**config.mk**
```make
export PLATFORM = ihp-sg13g2
export DESIGN_NAME = axi_lite_read_arbiter
export DESIGN_NICKNAME = d
export VERILOG_FILES = /design/src/rtl/axi_lite_read_arbiter.sv
export SDC_FILE = /design/constraint.sdc
export NUM_CORES = 1
export LEC_CHECK = 0
export BUFFER_PORTS_ARGS = -buffer_cell sg13g2_buf_2
export CAP_MARGIN = 20
export CORE_MARGIN = 20
export CORE_UTILIZATION = 37
export CTS_BUF_LIST = sg13g2_buf_8 sg13g2_buf_16
export DETAILED_ROUTE_END_ITERATION = 7
export PLACE_DENSITY = 0.83
export SLEW_MARGIN = 10
export SYNTH_ARGS = -nofsm -noshare
export SYNTH_HDL_FRONTEND = slang
export SYNTH_SLANG_ARGS = --single-unit
```
**constraint.sdc**
```tcl
create_clock -name axi_aclk -period 0.9 [get_ports axi_aclk]
set_input_delay 0.18 -clock axi_aclk [delete_from_list [all_inputs] [get_ports axi_aclk]]
set_output_delay 0.18 -clock axi_aclk [all_outputs]
set_load 0.05 [all_outputs]
```
**src/rtl/axi_lite_read_arbiter.sv**
```systemverilog
// Two-requester round-robin arbiter in front of a single AXI-Lite read master port.
// One transaction in flight; the winner owns the downstream port from AR handshake to R handshake.
module axi_lite_read_arbiter #(
    parameter int DATA_WIDTH = 32,
    parameter int ADDR_WIDTH = 8,
    parameter int RESP_WIDTH = 3
) (
    input  logic                  axi_aclk,
    input  logic                  axi_aresetn,

    input  logic [ADDR_WIDTH-1:0] s0_axi_araddr,
    input  logic                  s0_axi_arvalid,
    output logic                  s0_axi_arready,
    output logic [DATA_WIDTH-1:0] s0_axi_rdata,
    output logic [RESP_WIDTH-1:0] s0_axi_rresp,
    output logic                  s0_axi_rvalid,
    input  logic                  s0_axi_rready,

    input  logic [ADDR_WIDTH-1:0] s1_axi_araddr,
    input  logic                  s1_axi_arvalid,
    output logic                  s1_axi_arready,
    output logic [DATA_WIDTH-1:0] s1_axi_rdata,
    output logic [RESP_WIDTH-1:0] s1_axi_rresp,
    output logic                  s1_axi_rvalid,
    input  logic                  s1_axi_rready,

    output logic [ADDR_WIDTH-1:0] m_axi_araddr,
    output logic                  m_axi_arvalid,
    input  logic                  m_axi_arready,
    input  logic [DATA_WIDTH-1:0] m_axi_rdata,
    input  logic [RESP_WIDTH-1:0] m_axi_rresp,
    input  logic                  m_axi_rvalid,
    output logic                  m_axi_rready,

    output logic                  grant,
    output logic                  busy
);

    typedef enum logic [1:0] {
        ST_IDLE = 2'd0,
        ST_ADDR = 2'd1,
        ST_DATA = 2'd2
    } state_t;

    state_t                r_state;
    state_t                w_state_nxt;
    logic                  r_last_grant;
    logic                  r_grant;
    logic                  r_arvalid;
    logic [ADDR_WIDTH-1:0] r_araddr;

    logic                  w_req_any;
    logic                  w_win;
    logic                  w_accept;
    logic                  w_sel_rready;

    // Tie goes to the requester that did not win last time.
    always_comb begin
        w_req_any = s0_axi_arvalid | s1_axi_arvalid;
        if (s0_axi_arvalid && s1_axi_arvalid) begin
            w_win = ~r_last_grant;
        end else begin
            w_win = s1_axi_arvalid;
        end
        w_accept     = (r_state == ST_IDLE) && w_req_any;
        w_sel_rready = r_grant ? s1_axi_rready : s0_axi_rready;
    end

    always_comb begin
        w_state_nxt    = r_state;
        s0_axi_arready = 1'b0;
        s1_axi_arready = 1'b0;
        s0_axi_rvalid  = 1'b0;
        s0_axi_rdata   = '0;
        s0_axi_rresp   = '0;
        s1_axi_rvalid  = 1'b0;
        s1_axi_rdata   = '0;
        s1_axi_rresp   = '0;
        m_axi_rready   = 1'b0;
        case (r_state)
            ST_IDLE: begin
                if (w_req_any) begin
                    s0_axi_arready = ~w_win;
                    s1_axi_arready = w_win;
                    w_state_nxt    = ST_ADDR;
                end
            end
            ST_ADDR: begin
                if (m_axi_arready) begin
                    w_state_nxt = ST_DATA;
                end
            end
            ST_DATA: begin
                m_axi_rready = w_sel_rready;
                if (r_grant) begin
                    s1_axi_rvalid = m_axi_rvalid;
                    s1_axi_rdata  = m_axi_rdata;
                    s1_axi_rresp  = m_axi_rresp;
                end else begin
                    s0_axi_rvalid = m_axi_rvalid;
                    s0_axi_rdata  = m_axi_rdata;
                    s0_axi_rresp  = m_axi_rresp;
                end
                if (m_axi_rvalid && w_sel_rready) begin
                    w_state_nxt = ST_IDLE;
                end
            end
            default: begin
                w_state_nxt = ST_IDLE;
            end
        endcase
    end

    // last_grant resets to 1 so s0 wins the first simultaneous request.
    always_ff @(posedge axi_aclk or negedge axi_aresetn) begin
        if (!axi_aresetn) begin
            r_state      <= ST_IDLE;
            r_last_grant <= 1'b1;
            r_grant      <= 1'b0;
            r_arvalid    <= 1'b0;
            r_araddr     <= '0;
        end else begin
            r_state <= w_state_nxt;
            if (w_accept) begin
                r_araddr     <= w_win ? s1_axi_araddr : s0_axi_araddr;
                r_arvalid    <= 1'b1;
                r_grant      <= w_win;
                r_last_grant <= w_win;
            end else if ((r_state == ST_ADDR) && m_axi_arready) begin
                r_arvalid <= 1'b0;
            end
        end
    end

    assign m_axi_araddr  = r_araddr;
    assign m_axi_arvalid = r_arvalid;
    assign grant         = r_grant;
    assign busy          = (r_state != ST_IDLE);

endmodule

```
==> metrics.txt, run 1 <==
# TYPE chip_impl_metric gauge
chip_impl_metric{name="detailedPlacementHpwl",unit="mm"} 7.88
chip_impl_metric{name="num_cts_buffers",unit=""} 3
chip_impl_metric{name="synth.cell_area",unit="sq mm"} 0.00202
chip_impl_metric{name="row_count",unit=""} 18
chip_impl_metric{name="placement.io_buffers",unit=""} 144
chip_impl_info{name="clock-root-buffer",value="buf_8"} 1
chip_impl_metric{name="synthesis.area_per_instance",unit="sq um"} 13.5
chip_impl_metric{name="post-cts-setup-buffer-count",unit=""} 8
chip_impl_metric{name="post_synth_inst_count",unit=""} 150
chip_impl_info{name="run_status",value="aborted with a tool error"} 1
chip_impl_metric{name="cts_hold_buffers",unit=""} 0
chip_impl_info{name="failed_stage",value="4_1_cts"} 1
chip_impl_metric{name="postSynthRegisterBits",unit=""} 13
chip_impl_metric{name="floorplan.initialDensity",unit="%"} 40.5
chip_impl_metric{name="synth-seq-area-share",unit="%"} 31.5
chip_impl_metric{name="gp_congestion",unit=""} 0.623
chip_impl_metric{name="cts_num_sinks",unit=""} 13
chip_impl_metric{name="h-tree-depth",unit=""} 1
chip_impl_metric{name="cts-root-to-sink-buffers",unit=""} 2
chip_impl_metric{name="die_width",unit="um"} 114
chip_impl_metric{name="number_of_top_level_pins",unit=""} 145
chip_impl_metric{name="yosys_warnings",unit=""} 1
chip_impl_metric{name="post_cts_resize_count",unit=""} 174
chip_impl_metric{name="floorplan.die.height",unit="um"} 114
chip_impl_info{name="tool_error",value="[ERROR DPL-0038] Utilization greater than 100%, impossible to legalize"} 1
chip_impl_metric{name="postSynthNetCount",unit=""} 209
chip_impl_metric{name="yosysUniqueCellTypes",unit=""} 21
through the flow:
stage | TNS [ns] | worst slack, ns | instance area (sq um) | util [%] | instances
2_1_floorplan | -2.39 | -0.160 | 2160 | - | 150
3_3_place_gp | -6.65 | -0.134 | 3660 | 73.2 | 320
3_5_place_dp | -7.37 | -0.150 | 3660 | 73.2 | 320
Yosys cell counts (all sizes together):
| library cell | number | area share, % |
|---|---|---|
| nor2 | 5 | 2.3 |
| a21o | 3 | 1.9 |
| buf | 10 | 12 |
| inv | 6 | 1.6 |
| nor2b | 1 | 0.45 |
| nand2 | 9 | 3.2 |
| a22oi | 6 | 3.2 |
| nand2b | 3 | 1.3 |
| mux2 | 1 | 0.90 |
| or2 | 2 | 0.99 |
| nand3b | 1 | 0.63 |
| a21oi | 6 | 2.7 |
| o21ai | 2 | 0.90 |
| dfrbpq | 13 | 31 |
| and2 | 76 | 34 |
| nand3 | 6 | 2.7 |
cells by family after synthesis:
family	after synthesis	synth area share [%]
simple gates	103	45.7
buf+inv	16	13.2
mux	1	0.897
flops	13	31.5
compound gates	17	8.69
==> inputs of run 2 (changes only) <==
--- a/config.mk
+++ b/config.mk
@@ -7,11 +7,10 @@
 export LEC_CHECK = 0
 export BUFFER_PORTS_ARGS = -buffer_cell sg13g2_buf_2
 export CAP_MARGIN = 20
-export CORE_MARGIN = 20
-export CORE_UTILIZATION = 37
-export CTS_BUF_LIST = sg13g2_buf_8 sg13g2_buf_16
+export CORE_AREA = 20 20 111 114
 export DETAILED_ROUTE_END_ITERATION = 7
-export PLACE_DENSITY = 0.83
+export DIE_AREA = 0 0 131 134
+export PLACE_DENSITY_LB_ADDON = 0.15
 export SLEW_MARGIN = 10
 export SYNTH_ARGS = -nofsm -noshare
 export SYNTH_HDL_FRONTEND = slang
==> metrics.txt, run 2 <==
# TYPE chip_impl_metric gauge
chip_impl_metric{name="finalHoldViolCount",unit=""} 0
chip_impl_metric{name="timing.critical_path.required",unit="ns"} 0.72
chip_impl_info{name="critical_path.startpoint_type",value="register"} 1
chip_impl_metric{name="finish.cell_count_without_fillers",unit=""} 330
chip_impl_metric{name="number_of_max_fanout_violations_in_the_final_report",unit=""} 0
chip_impl_metric{name="gp_congestion",unit=""} 0.610
chip_impl_metric{name="cellLeakagePower",unit="nW"} 289
chip_impl_metric{name="die_width",unit="um"} 131
chip_impl_metric{name="h-tree-depth",unit=""} 1
chip_impl_metric{name="flow.area_growth_from_synthesis",unit="%"} 143
chip_impl_metric{name="slew_violations",unit=""} 0
chip_impl_info{name="critical_path.startpoint",value="r_state[1]"} 1
chip_impl_metric{name="postSynthNetCount",unit=""} 209
chip_impl_info{name="synthMostInstantiatedCell",value="and2_1"} 1
chip_impl_metric{name="yosys_warnings",unit=""} 1
chip_impl_metric{name="reg2reg_slack",unit="ns"} -0.21
chip_impl_metric{name="floorplan.die.height",unit="um"} 134
chip_impl_info{name="leading_cell_types_by_count_after_synthesis",value="and2_1, dfrbpq_1, nand2_1, buf_8"} 1
chip_impl_metric{name="max_freq",unit="MHz"} 845
chip_impl_info{name="yosys_most_used_dff",value="dfrbpq_1"} 1
chip_impl_metric{name="max_capacitance_violation_count",unit=""} 0
chip_impl_metric{name="timing.setup.tns",unit="ns"} -20.51
chip_impl_metric{name="fp.dieArea",unit="sq mm"} 0.0176
chip_impl_info{name="worstHoldStart",value="m_axi_arready"} 1
chip_impl_metric{name="cts-root-to-sink-buffers",unit=""} 2
chip_impl_metric{name="number_of_top_level_pins",unit=""} 145
chip_impl_metric{name="num_tap_cells",unit=""} 0
chip_impl_metric{name="cts_num_sinks",unit=""} 13
chip_impl_metric{name="postSynthRegisterBits",unit=""} 13
chip_impl_info{name="worst_r2r_startpoint",value="r_state[0]"} 1
chip_impl_metric{name="cts.clk_slew.worst_paths",unit="ns"} 0.05
chip_impl_metric{name="worst_skew_pair.late_latency",unit="ns"} 0.17
chip_impl_metric{name="powerDensity",unit="mW/mm^2"} 1080
chip_impl_info{name="most-common-layout-cells",value="buf_8, buf_2, and2_2, buf_1, dfrbpq_1"} 1
chip_impl_metric{name="vias_in_the_first_global_route",unit=""} 1632
chip_impl_metric{name="ir_worst_vdd",unit="V"} 0.00774
chip_impl_metric{name="post_drt_wl_per_cell",unit="um"} 31.7
chip_impl_info{name="violations",value="setup timing"} 1
chip_impl_info{name="run_status",value="complete, but fails checks"} 1
chip_impl_metric{name="maxSlewHeadroom",unit="%"} 94.5
chip_impl_metric{name="netlist.area_leader.share",unit="%"} 34.1
chip_impl_metric{name="finClkSkew",unit="ns"} 0.000951
chip_impl_info{name="post-synth-top-area-cell",value="and2_1"} 1
chip_impl_metric{name="yosysUniqueCellTypes",unit=""} 21
chip_impl_metric{name="floorplan.initialDensity",unit="%"} 24.6
chip_impl_metric{name="detailedPlacementHpwl",unit="mm"} 7.52
chip_impl_metric{name="drt-initial-drc-count",unit=""} 56
chip_impl_metric{name="firstDrtPassIters",unit=""} 4
chip_impl_metric{name="grt_start_max_net_pins",unit=""} 9
chip_impl_metric{name="row_count",unit=""} 24
chip_impl_info{name="critical_path.endpoint_type",value="primary output"} 1
chip_impl_info{name="clock-root-buffer",value="buf_4"} 1
chip_impl_metric{name="route.detailed.vias_per_inst",unit=""} 5.02
chip_impl_metric{name="grt_pass1_wl",unit="mm"} 13.5
chip_impl_metric{name="tightest_pin_transition",unit="ns"} 0.138
chip_impl_metric{name="crit_share_post_route",unit="%"} 132
chip_impl_info{name="unrepaired_setup_endpoints_after_global_routing",value="yes"} 1
chip_impl_metric{name="num_cts_buffers",unit=""} 3
chip_impl_metric{name="synth-seq-area-share",unit="%"} 31.5
chip_impl_info{name="critPathKind",value="reg -> out"} 1
chip_impl_metric{name="timing.critical_path.fanout_max",unit=""} 8
chip_impl_metric{name="gr-usage-all-layers",unit="%"} 7.23
chip_impl_metric{name="largest_reg_flops",unit=""} 8
chip_impl_metric{name="insertedDiodeCount",unit=""} 0
chip_impl_metric{name="drc_errors",unit=""} 0
chip_impl_metric{name="drt.antenna.violating_nets",unit=""} 0
chip_impl_metric{name="routed_wirelength",unit="mm"} 10.4
chip_impl_metric{name="placement.io_buffers",unit=""} 144
chip_impl_metric{name="grt_antenna_before_repair",unit=""} 0
chip_impl_metric{name="synthesis.area_per_instance",unit="sq um"} 13.5
chip_impl_metric{name="worst_path_arrival_time",unit="ns"} 1.00
chip_impl_metric{name="final.min_clock_period",unit="ns"} 1.18
chip_impl_metric{name="final.hold.worst_slack",unit="ns"} 0.150
chip_impl_info{name="layout_commonest_cell",value="buf_8"} 1
chip_impl_metric{name="detailroute.via_count",unit=""} 1658
chip_impl_metric{name="placed_cells",unit=""} 319
chip_impl_metric{name="final-setup-viol-count",unit=""} 87
chip_impl_metric{name="final_net_count",unit=""} 390
chip_impl_metric{name="drive_above_1_share",unit="%"} 77.9
chip_impl_metric{name="core_area",unit="sq mm"} 0.00823
chip_impl_metric{name="globalRouteOverflowTotal",unit=""} 0
chip_impl_info{name="cts_tree",value="done"} 1
chip_impl_metric{name="post-route-worst-setup-slack",unit="ns"} -0.284
chip_impl_metric{name="post_synth_inst_count",unit=""} 150
chip_impl_info{name="hold_path_class",value="in -> reg"} 1
chip_impl_metric{name="synth.cell_area",unit="sq mm"} 0.00202
chip_impl_metric{name="cts_hold_buffers",unit=""} 0
chip_impl_info{name="yosys-top-cells-area",value="and2_1, dfrbpq_1, buf_8, nand2_1, a22oi_1"} 1
[run 2: cell counts after synthesis]
Identical to the previous run, type by type.
[run 2: worst max-delay path, cell delays in order, from the launching register on]
cell and delay, ns:
dfrbpq_2 0.19, nor2b_2 0.10, and2_2 0.20, buf_8 0.12, and2_2 0.12, buf_8 0.10
[run 2: power breakdown]
group	switching [mW]	internal (mW)
sequential	0.0880	1.16
combinational	1.99	1.84
clock	0.121	0.126
[run 2: layout make-up]
| type | instances | area, sq um |
|---|---|---|
| Clock buffer | 3 | 43.5 |
| Clock inverter | 1 | 5.44 |
| Fill cell | 426 | 3310 |
| Inverter | 6 | 32.7 |
| Multi-Input combinational cell | 121 | 1280 |
| Sequential cell | 13 | 642 |
| Timing Repair Buffer | 186 | 2920 |
[run 2: through the flow]
step | util [%] | setup slack (ns) | total power [mW] | instance area, sq um
4_1_cts | 55.0 | -0.288 | 5.08 | 4520
2_1_floorplan | - | -0.160 | 3.30 | 2160
6_report | 59.8 | -0.284 | 5.33 | 4920
5_1_grt | 59.8 | -0.332 | 5.54 | 4920
3_3_place_gp | 43.7 | -0.122 | 4.13 | 3600
3_5_place_dp | 43.7 | -0.189 | 4.14 | 3600
[run 2: routing by layer]
layer   routed length, um  global-route usage (%)  vias up
Metal1                  -                       -      845
Metal2               5490                    17.6      794
Metal3               4830                    12.1       19
Metal4                121                       0        0
Metal5                  0                       0        -
[run 2: cell families (layout without fill, tap and decap cells)]
group           count (synthesis)  count (layout)  synth area share [%]
buf+inv                        16             196                  13.2
flops                          13              13                  31.5
simple gates                  103             103                  45.7
compound gates                 17              17                  8.69
mux                             1               1                 0.897
[run 2: worst paths after layout]
check                                    to  depth (start not counted)
hold reg to reg             m_axi_araddr[0]                          2
hold / removal                   r_state[0]                          2
setup / recovery           s1_axi_rdata[10]                          5
setup reg to reg            m_axi_araddr[6]                          8
min in group asynchronous   m_axi_araddr[4]                          1
max in group asynchronous   m_axi_araddr[0]                          2
[run 2: what timing repair did]
item                                    CTS  global route
endpoints found under the setup margin   88            88
pin swaps                                 3             9
hold endpoints to repair                  0             0
setup buffers                             5             3
resized for setup                       128            46
Power figures use the tool's default switching activity.
==> inputs of run 3 (changes only) <==
--- a/config.mk
+++ b/config.mk
@@ -11,6 +11,7 @@
 export DETAILED_ROUTE_END_ITERATION = 7
 export DIE_AREA = 0 0 131 134
 export PLACE_DENSITY_LB_ADDON = 0.15
+export REMOVE_ABC_BUFFERS = 1
 export SLEW_MARGIN = 10
 export SYNTH_ARGS = -nofsm -noshare
 export SYNTH_HDL_FRONTEND = slang
==> metrics.txt, run 3 (same netlist as run 2, synthesis figures left out) <==
# TYPE chip_impl_metric gauge
chip_impl_metric{name="drc_errors",unit=""} 0
chip_impl_metric{name="cellLeakagePower",unit="nW"} 289
chip_impl_metric{name="grt_start_max_net_pins",unit=""} 9
chip_impl_metric{name="gr-usage-all-layers",unit="%"} 7.42
chip_impl_info{name="run_status",value="complete, but fails checks"} 1
chip_impl_metric{name="core_area",unit="sq mm"} 0.00823
chip_impl_metric{name="num_tap_cells",unit=""} 0
chip_impl_info{name="critical_path.endpoint_type",value="primary output"} 1
chip_impl_metric{name="cts.clk_slew.worst_paths",unit="ns"} 0.05
chip_impl_metric{name="cts-root-to-sink-buffers",unit=""} 2
chip_impl_metric{name="fin_util",unit="%"} 60.4
chip_impl_metric{name="die_width",unit="um"} 131
chip_impl_metric{name="grt_antenna_before_repair",unit=""} 0
chip_impl_metric{name="routed_wirelength",unit="mm"} 10.5
chip_impl_metric{name="insertedDiodeCount",unit=""} 0
chip_impl_metric{name="timing.critical_path.required",unit="ns"} 0.72
chip_impl_metric{name="slew_violations",unit=""} 0
chip_impl_metric{name="placed_cells",unit=""} 318
chip_impl_info{name="critical_path_most_common_cell",value="buf_8"} 1
chip_impl_metric{name="largest_reg_flops",unit=""} 8
chip_impl_metric{name="final_net_count",unit=""} 396
chip_impl_info{name="clock-root-buffer",value="buf_4"} 1
chip_impl_metric{name="fp.dieArea",unit="sq mm"} 0.0176
chip_impl_info{name="cpLargestDelayFamily",value="simple AND/OR/NAND/NOR gates"} 1
chip_impl_metric{name="ff2ff_path_depth",unit=""} 9
chip_impl_metric{name="ir_worst_vdd",unit="V"} 0.0154
chip_impl_info{name="critical_path.endpoint",value="s1_axi_rdata[13]"} 1
chip_impl_metric{name="h-tree-depth",unit=""} 1
chip_impl_metric{name="crit_share_post_route",unit="%"} 133
chip_impl_info{name="layout_commonest_cell",value="buf_8"} 1
chip_impl_info{name="critPathKind",value="reg -> out"} 1
chip_impl_info{name="most-common-layout-cells",value="buf_8, buf_2, and2_1, buf_1, and2_2"} 1
chip_impl_metric{name="cts_hold_buffers",unit=""} 0
chip_impl_metric{name="timing.critical_path.depth",unit=""} 5
chip_impl_metric{name="cts_num_sinks",unit=""} 13
chip_impl_metric{name="fill_cells",unit=""} 405
chip_impl_metric{name="row_count",unit=""} 24
chip_impl_metric{name="critPathMaxStageDelay",unit="ns"} 0.20
chip_impl_metric{name="route.detailed.vias_per_inst",unit=""} 4.87
chip_impl_info{name="cts_tree",value="done"} 1
chip_impl_metric{name="floorplan.initialDensity",unit="%"} 24.6
chip_impl_metric{name="path_buf_inv",unit=""} 2
chip_impl_metric{name="post-route-worst-setup-slack",unit="ns"} -0.301
chip_impl_metric{name="detailedPlacementHpwl",unit="mm"} 6.93
chip_impl_metric{name="number_of_top_level_pins",unit=""} 145
chip_impl_metric{name="drive_above_1_share",unit="%"} 58.3
chip_impl_metric{name="worst_path_arrival_time",unit="ns"} 1.02
chip_impl_metric{name="finClkSkew",unit="ns"} 0.00121
chip_impl_metric{name="flow.area_growth_from_synthesis",unit="%"} 146
chip_impl_metric{name="tightest_pin_transition",unit="ns"} 0.143
chip_impl_metric{name="finish.cell_count_without_fillers",unit=""} 336
chip_impl_metric{name="grt_pass1_wl",unit="mm"} 14.0
chip_impl_metric{name="final-setup-viol-count",unit=""} 88
chip_impl_info{name="worst_r2r_startpoint",value="r_state[1]"} 1
chip_impl_metric{name="timing.critical_path.fanout_max",unit=""} 8
chip_impl_metric{name="placement.io_buffers",unit=""} 144
chip_impl_metric{name="drt-initial-drc-count",unit=""} 62
chip_impl_metric{name="reg2reg_slack",unit="ns"} -0.22
chip_impl_metric{name="max_capacitance_violation_count",unit=""} 0
chip_impl_metric{name="maxSlewHeadroom",unit="%"} 94.3
chip_impl_metric{name="power",unit="mW"} 5.46
chip_impl_metric{name="detailroute.via_count",unit=""} 1637
chip_impl_metric{name="placed_cell_area",unit="sq mm"} 0.00341
chip_impl_metric{name="firstDrtPassIters",unit=""} 4
chip_impl_info{name="violations",value="setup timing"} 1
chip_impl_metric{name="finalHoldViolCount",unit=""} 0
chip_impl_metric{name="post_drt_wl_per_cell",unit="um"} 31.3
chip_impl_metric{name="floorplan.die.height",unit="um"} 134
chip_impl_info{name="unrepaired_setup_endpoints_after_global_routing",value="yes"} 1
chip_impl_metric{name="gp_congestion",unit=""} 0.616
chip_impl_metric{name="drt.antenna.violating_nets",unit=""} 0
chip_impl_metric{name="timing.setup.tns",unit="ns"} -21.34
chip_impl_metric{name="num_cts_buffers",unit=""} 3
chip_impl_info{name="worstHoldStart",value="m_axi_arready"} 1
chip_impl_info{name="critical_path.startpoint",value="r_state[1]"} 1
chip_impl_metric{name="powerDensity",unit="mW/mm^2"} 1100
chip_impl_info{name="critical_path.startpoint_type",value="register"} 1
chip_impl_info{name="critical_path.cell_chain",value="nor2b_2, and2_2, buf_8, and2_1, buf_8"} 1
chip_impl_metric{name="post_layout_instance_area",unit="sq mm"} 0.00497
chip_impl_metric{name="max_freq",unit="MHz"} 833
chip_impl_metric{name="number_of_max_fanout_violations_in_the_final_report",unit=""} 0
chip_impl_metric{name="globalRouteOverflowTotal",unit=""} 0
chip_impl_metric{name="worst_skew_pair.late_latency",unit="ns"} 0.17
chip_impl_info{name="end_of_the_worst_register_to_register_path",value="m_axi_araddr[0]"} 1
chip_impl_info{name="cp_slowest_cell",value="dfrbpq_2"} 1
chip_impl_metric{name="final.min_clock_period",unit="ns"} 1.20
chip_impl_metric{name="vias_in_the_first_global_route",unit=""} 1760
chip_impl_info{name="hold_path_class",value="in -> reg"} 1
==> run 3: stage by stage <==
step           hold WS [ns]  setup WS, ns
4_1_cts               0.151        -0.276
6_report              0.156        -0.301
5_1_grt               0.157        -0.357
2_1_floorplan         0.261        -0.326
3_5_place_dp          0.294        -0.185
3_3_place_gp          0.288        -0.131
==> run 3: worst min-delay path by stage <==
stage,end,cells after the start
after floorplan,r_state[0],1
after global placement,m_axi_araddr[5],2
after detailed placement,m_axi_araddr[6],2
after CTS,r_state[0],2
after global routing,r_state[0],2
final,r_state[0],2
==> run 3: layer usage <==
metal | track usage [%] | wire [um]
Metal5 | 0 | 0
Metal4 | 0 | 127
Metal3 | 13.3 | 5170
Metal2 | 16.8 | 5230
==> run 3: where the power goes <==
part | internal [mW] | switching (mW) | total, mW
clock network | 0.126 | 0.117 | 0.243
registers | 1.16 | 0.0944 | 1.26
logic | 1.93 | 2.03 | 3.96
==> run 3: cell type report <==
| cell class | count | area [sq um] | share of cell area (%) |
|---|---|---|---|
| clock inverter | 1 | 5.44 | 0.110 |
| timing repair buffer | 192 | 3080 | 61.9 |
| multi-input combinational | 121 | 1170 | 23.5 |
| inverter | 6 | 32.7 | 0.657 |
| sequential | 13 | 642 | 12.9 |
| clock buffer | 3 | 43.5 | 0.877 |
==> run 3: worst reg2reg max path, delay by kind of cell, from the launching register on <==
kind / cells / stage delay [ns]
AO/OA/AOI/OAI: 2 / 0.13
buffers and inverters: 5 / 0.41
flip-flops: 1 / 0.20
AND/OR/NAND/NOR: 2 / 0.27
==> run 3: what timing repair did <==
item                                    4_1_cts  5_1_grt
endpoints found under the setup margin       87       89
resized for setup                           137       70
setup buffers                                17        5
pin swaps                                    30       53
hold endpoints to repair                      0        0
==> inputs of run 4 (changes only) <==
==> constraint.sdc (replaced) <==
create_clock -name axi_aclk -period 0.9 [get_ports axi_aclk]
set_input_delay 0.045 -clock axi_aclk [delete_from_list [all_inputs] [get_ports axi_aclk]]
set_output_delay 0.045 -clock axi_aclk [all_outputs]
set_load 0.05 [all_outputs]
==> metrics.txt, run 4 (same netlist as run 2, synthesis figures left out) <==
# TYPE chip_impl_metric gauge
chip_impl_metric{name="crit_share_post_route",unit="%"} 115
chip_impl_metric{name="max_freq",unit="MHz"} 964
chip_impl_metric{name="number_of_max_fanout_violations_in_the_final_report",unit=""} 0
chip_impl_info{name="critical_path.cell_chain",value="buf_1, nor2b_2, and2_2, buf_8, and2_1, buf_8"} 1
chip_impl_metric{name="row_count",unit=""} 24
chip_impl_metric{name="fin_util",unit="%"} 61.0
chip_impl_info{name="worst_r2r_startpoint",value="r_state[0]"} 1
chip_impl_metric{name="detailedPlacementHpwl",unit="mm"} 6.99
chip_impl_info{name="worstHoldStart",value="m_axi_arready"} 1
chip_impl_metric{name="core_area",unit="sq mm"} 0.00823
chip_impl_info{name="cp_slowest_cell",value="dfrbpq_2"} 1
chip_impl_metric{name="timing.critical_path.required",unit="ns"} 0.85
chip_impl_metric{name="largest_reg_flops",unit=""} 8
chip_impl_metric{name="number_of_top_level_pins",unit=""} 145
chip_impl_metric{name="gp_congestion",unit=""} 0.617
chip_impl_metric{name="h-tree-depth",unit=""} 1
chip_impl_info{name="layout_commonest_cell",value="buf_8"} 1
chip_impl_metric{name="gr-usage-all-layers",unit="%"} 7.63
chip_impl_metric{name="final.hold.worst_slack",unit="ns"} 0.0278
chip_impl_info{name="critical_path.startpoint_type",value="register"} 1
chip_impl_metric{name="slew_violations",unit=""} 0
chip_impl_metric{name="grt_start_max_net_pins",unit=""} 9
chip_impl_metric{name="detailroute.via_count",unit=""} 1615
chip_impl_metric{name="metal2Wirelength",unit="mm"} 4.87
chip_impl_metric{name="grt_pass1_wl",unit="mm"} 14.3
chip_impl_metric{name="final_net_count",unit=""} 388
chip_impl_metric{name="worst_skew_pair.late_latency",unit="ns"} 0.17
chip_impl_info{name="critical_path.startpoint",value="r_state[0]"} 1
chip_impl_info{name="hold_path_class",value="in -> reg"} 1
chip_impl_info{name="unrepaired_setup_endpoints_after_global_routing",value="yes"} 1
chip_impl_metric{name="fp.dieArea",unit="sq mm"} 0.0176
chip_impl_metric{name="powerDensity",unit="mW/mm^2"} 1120
chip_impl_metric{name="ir_worst_vdd",unit="V"} 0.0131
chip_impl_metric{name="worst_path_arrival_time",unit="ns"} 0.99
chip_impl_info{name="clock-root-buffer",value="buf_4"} 1
chip_impl_info{name="cts_tree",value="done"} 1
chip_impl_metric{name="p_switching",unit="mW"} 2.26
chip_impl_metric{name="final-setup-viol-count",unit=""} 86
chip_impl_metric{name="cellLeakagePower",unit="nW"} 287
chip_impl_metric{name="power_switching_share",unit="%"} 40.2
chip_impl_metric{name="final.min_clock_period",unit="ns"} 1.04
chip_impl_info{name="violations",value="setup timing"} 1
chip_impl_metric{name="placement.io_buffers",unit=""} 144
chip_impl_metric{name="cts-root-to-sink-buffers",unit=""} 2
chip_impl_metric{name="post-route-worst-setup-slack",unit="ns"} -0.138
chip_impl_metric{name="drt-initial-drc-count",unit=""} 40
chip_impl_info{name="run_status",value="complete, but fails checks"} 1
chip_impl_metric{name="num_tap_cells",unit=""} 0
chip_impl_metric{name="routed_wirelength",unit="mm"} 10.0
chip_impl_metric{name="fill_cells",unit=""} 407
chip_impl_info{name="critical_path_most_common_cell",value="buf_8"} 1
chip_impl_metric{name="drt.antenna.violating_nets",unit=""} 0
chip_impl_metric{name="timing.critical_path.fanout_max",unit=""} 8
chip_impl_metric{name="grt_antenna_before_repair",unit=""} 0
chip_impl_metric{name="die_width",unit="um"} 131
chip_impl_metric{name="maxSlewHeadroom",unit="%"} 95.1
chip_impl_info{name="critPathKind",value="reg -> out"} 1
chip_impl_metric{name="metal3WireLength",unit="mm"} 5.09
chip_impl_info{name="route.top_layer_used",value="Metal4"} 1
chip_impl_metric{name="critPathMaxStageDelay",unit="ns"} 0.19
chip_impl_metric{name="tightest_pin_transition",unit="ns"} 0.124
chip_impl_info{name="most-common-layout-cells",value="buf_8, buf_2, and2_1, and2_2, buf_1"} 1
chip_impl_metric{name="p_comb_share",unit="%"} 73.2
chip_impl_metric{name="finClkSkew",unit="ns"} 0.000751
chip_impl_metric{name="floorplan.die.height",unit="um"} 134
chip_impl_metric{name="route.detailed.vias_per_inst",unit=""} 4.92
chip_impl_metric{name="globalRouteOverflowTotal",unit=""} 0
chip_impl_metric{name="clkPwrFrac",unit="%"} 4.3
chip_impl_metric{name="cts_num_sinks",unit=""} 13
chip_impl_info{name="critical_path.endpoint_type",value="primary output"} 1
chip_impl_metric{name="flow.area_growth_from_synthesis",unit="%"} 148
chip_impl_metric{name="drc_errors",unit=""} 0
chip_impl_metric{name="route.metal4.wl",unit="um"} 46
chip_impl_metric{name="finalHoldViolCount",unit=""} 0
chip_impl_metric{name="num_cts_buffers",unit=""} 3
chip_impl_metric{name="post_drt_wl_per_cell",unit="um"} 30.5
chip_impl_metric{name="max_capacitance_violation_count",unit=""} 0
chip_impl_metric{name="insertedDiodeCount",unit=""} 0
chip_impl_metric{name="cts.clk_slew.worst_paths",unit="ns"} 0.04
chip_impl_metric{name="p_int",unit="mW"} 3.35
chip_impl_metric{name="drive_above_1_share",unit="%"} 63.4
chip_impl_metric{name="vias_in_the_first_global_route",unit=""} 1712
chip_impl_metric{name="firstDrtPassIters",unit=""} 4
chip_impl_metric{name="floorplan.initialDensity",unit="%"} 24.6
chip_impl_metric{name="seqPwrFrac",unit="%"} 22.6
-- run 4: changes by cell type in the layout (fill, tap and decap cells not counted) --
cell,change
a21oi_2,+4
buf_4,+3
buf_1,-9
a21oi_1,-4
buf_2,-3
nand2b_1,+1
and2_1,-6
and2_2,+6
nand2_1,-2
nand2b_2,-1
nand2_2,+2
buf_16,+2
buf_8,-1
-- run 4: layout make-up --
class | instances | area, sq um | share of cell area (%)
clock buffers | 3 | 43.5 | 0.867
repair buffers | 184 | 3090 | 61.6
inverters | 6 | 32.7 | 0.651
multi-input cells | 121 | 1200 | 24.0
clock inverters | 1 | 5.44 | 0.108
flip-flops and latches | 13 | 642 | 12.8
-- run 4: routing by layer --
| metal | up-vias | global-route usage [%] |
|---|---|---|
| Metal1 | 841 | - |
| Metal4 | 0 | 0 |
| Metal2 | 760 | 17.6 |
| Metal3 | 14 | 13.5 |
| Metal5 | - | 0 |
-- run 4: worst paths after layout --
path	slack, ns	depth (start not counted)	to
max in group asynchronous	0.61	2	m_axi_araddr[6]
max reg2reg	-0.11	8	m_axi_araddr[2]
min	0.03	2	r_state[0]
max	-0.14	6	s1_axi_rdata[22]
min in group asynchronous	0.09	1	r_state[1]
min reg2reg	0.30	2	m_axi_araddr[6]
-- run 4: timing repair --
action,4_1_cts,5_1_grt
setup buffers,14,4
endpoints found under the setup margin,78,88
gates resized for setup,179,42
hold buffers,0,0
pin swaps,74,12
-- run 4: power groups by stage --
stage	logic (mW)	clock network, mW	registers [mW]
after floorplan	1.35	0	1.59
after global placement	2.66	0	1.27
after detailed placement	2.66	0	1.26
after CTS	3.64	0.245	1.27
after global routing	4.27	0.260	1.29
final	4.10	0.240	1.27
-- run 4: metrics by stage --
step           cell area (sq um)  total power, mW  setup TNS (ns)  cells  setup slack, ns
2_1_floorplan               1790             2.94          -12.79    140           -0.273
3_3_place_gp                3330             3.93          -0.572    308          -0.0557
3_5_place_dp                3330             3.91           -1.28    308          -0.0584
4_1_cts                     4780             5.15           -9.15    325           -0.135
5_1_grt                     5020             5.82          -13.51    328           -0.182
6_report                    5020             5.61           -9.33    328           -0.138
-- run 4: critical path, delay by kind of cell, from the launching register on --
family                 cells  cell delay (ns)
buffers and inverters      3             0.28
flip-flops                 1             0.19
AND/OR/NAND/NOR            3             0.34
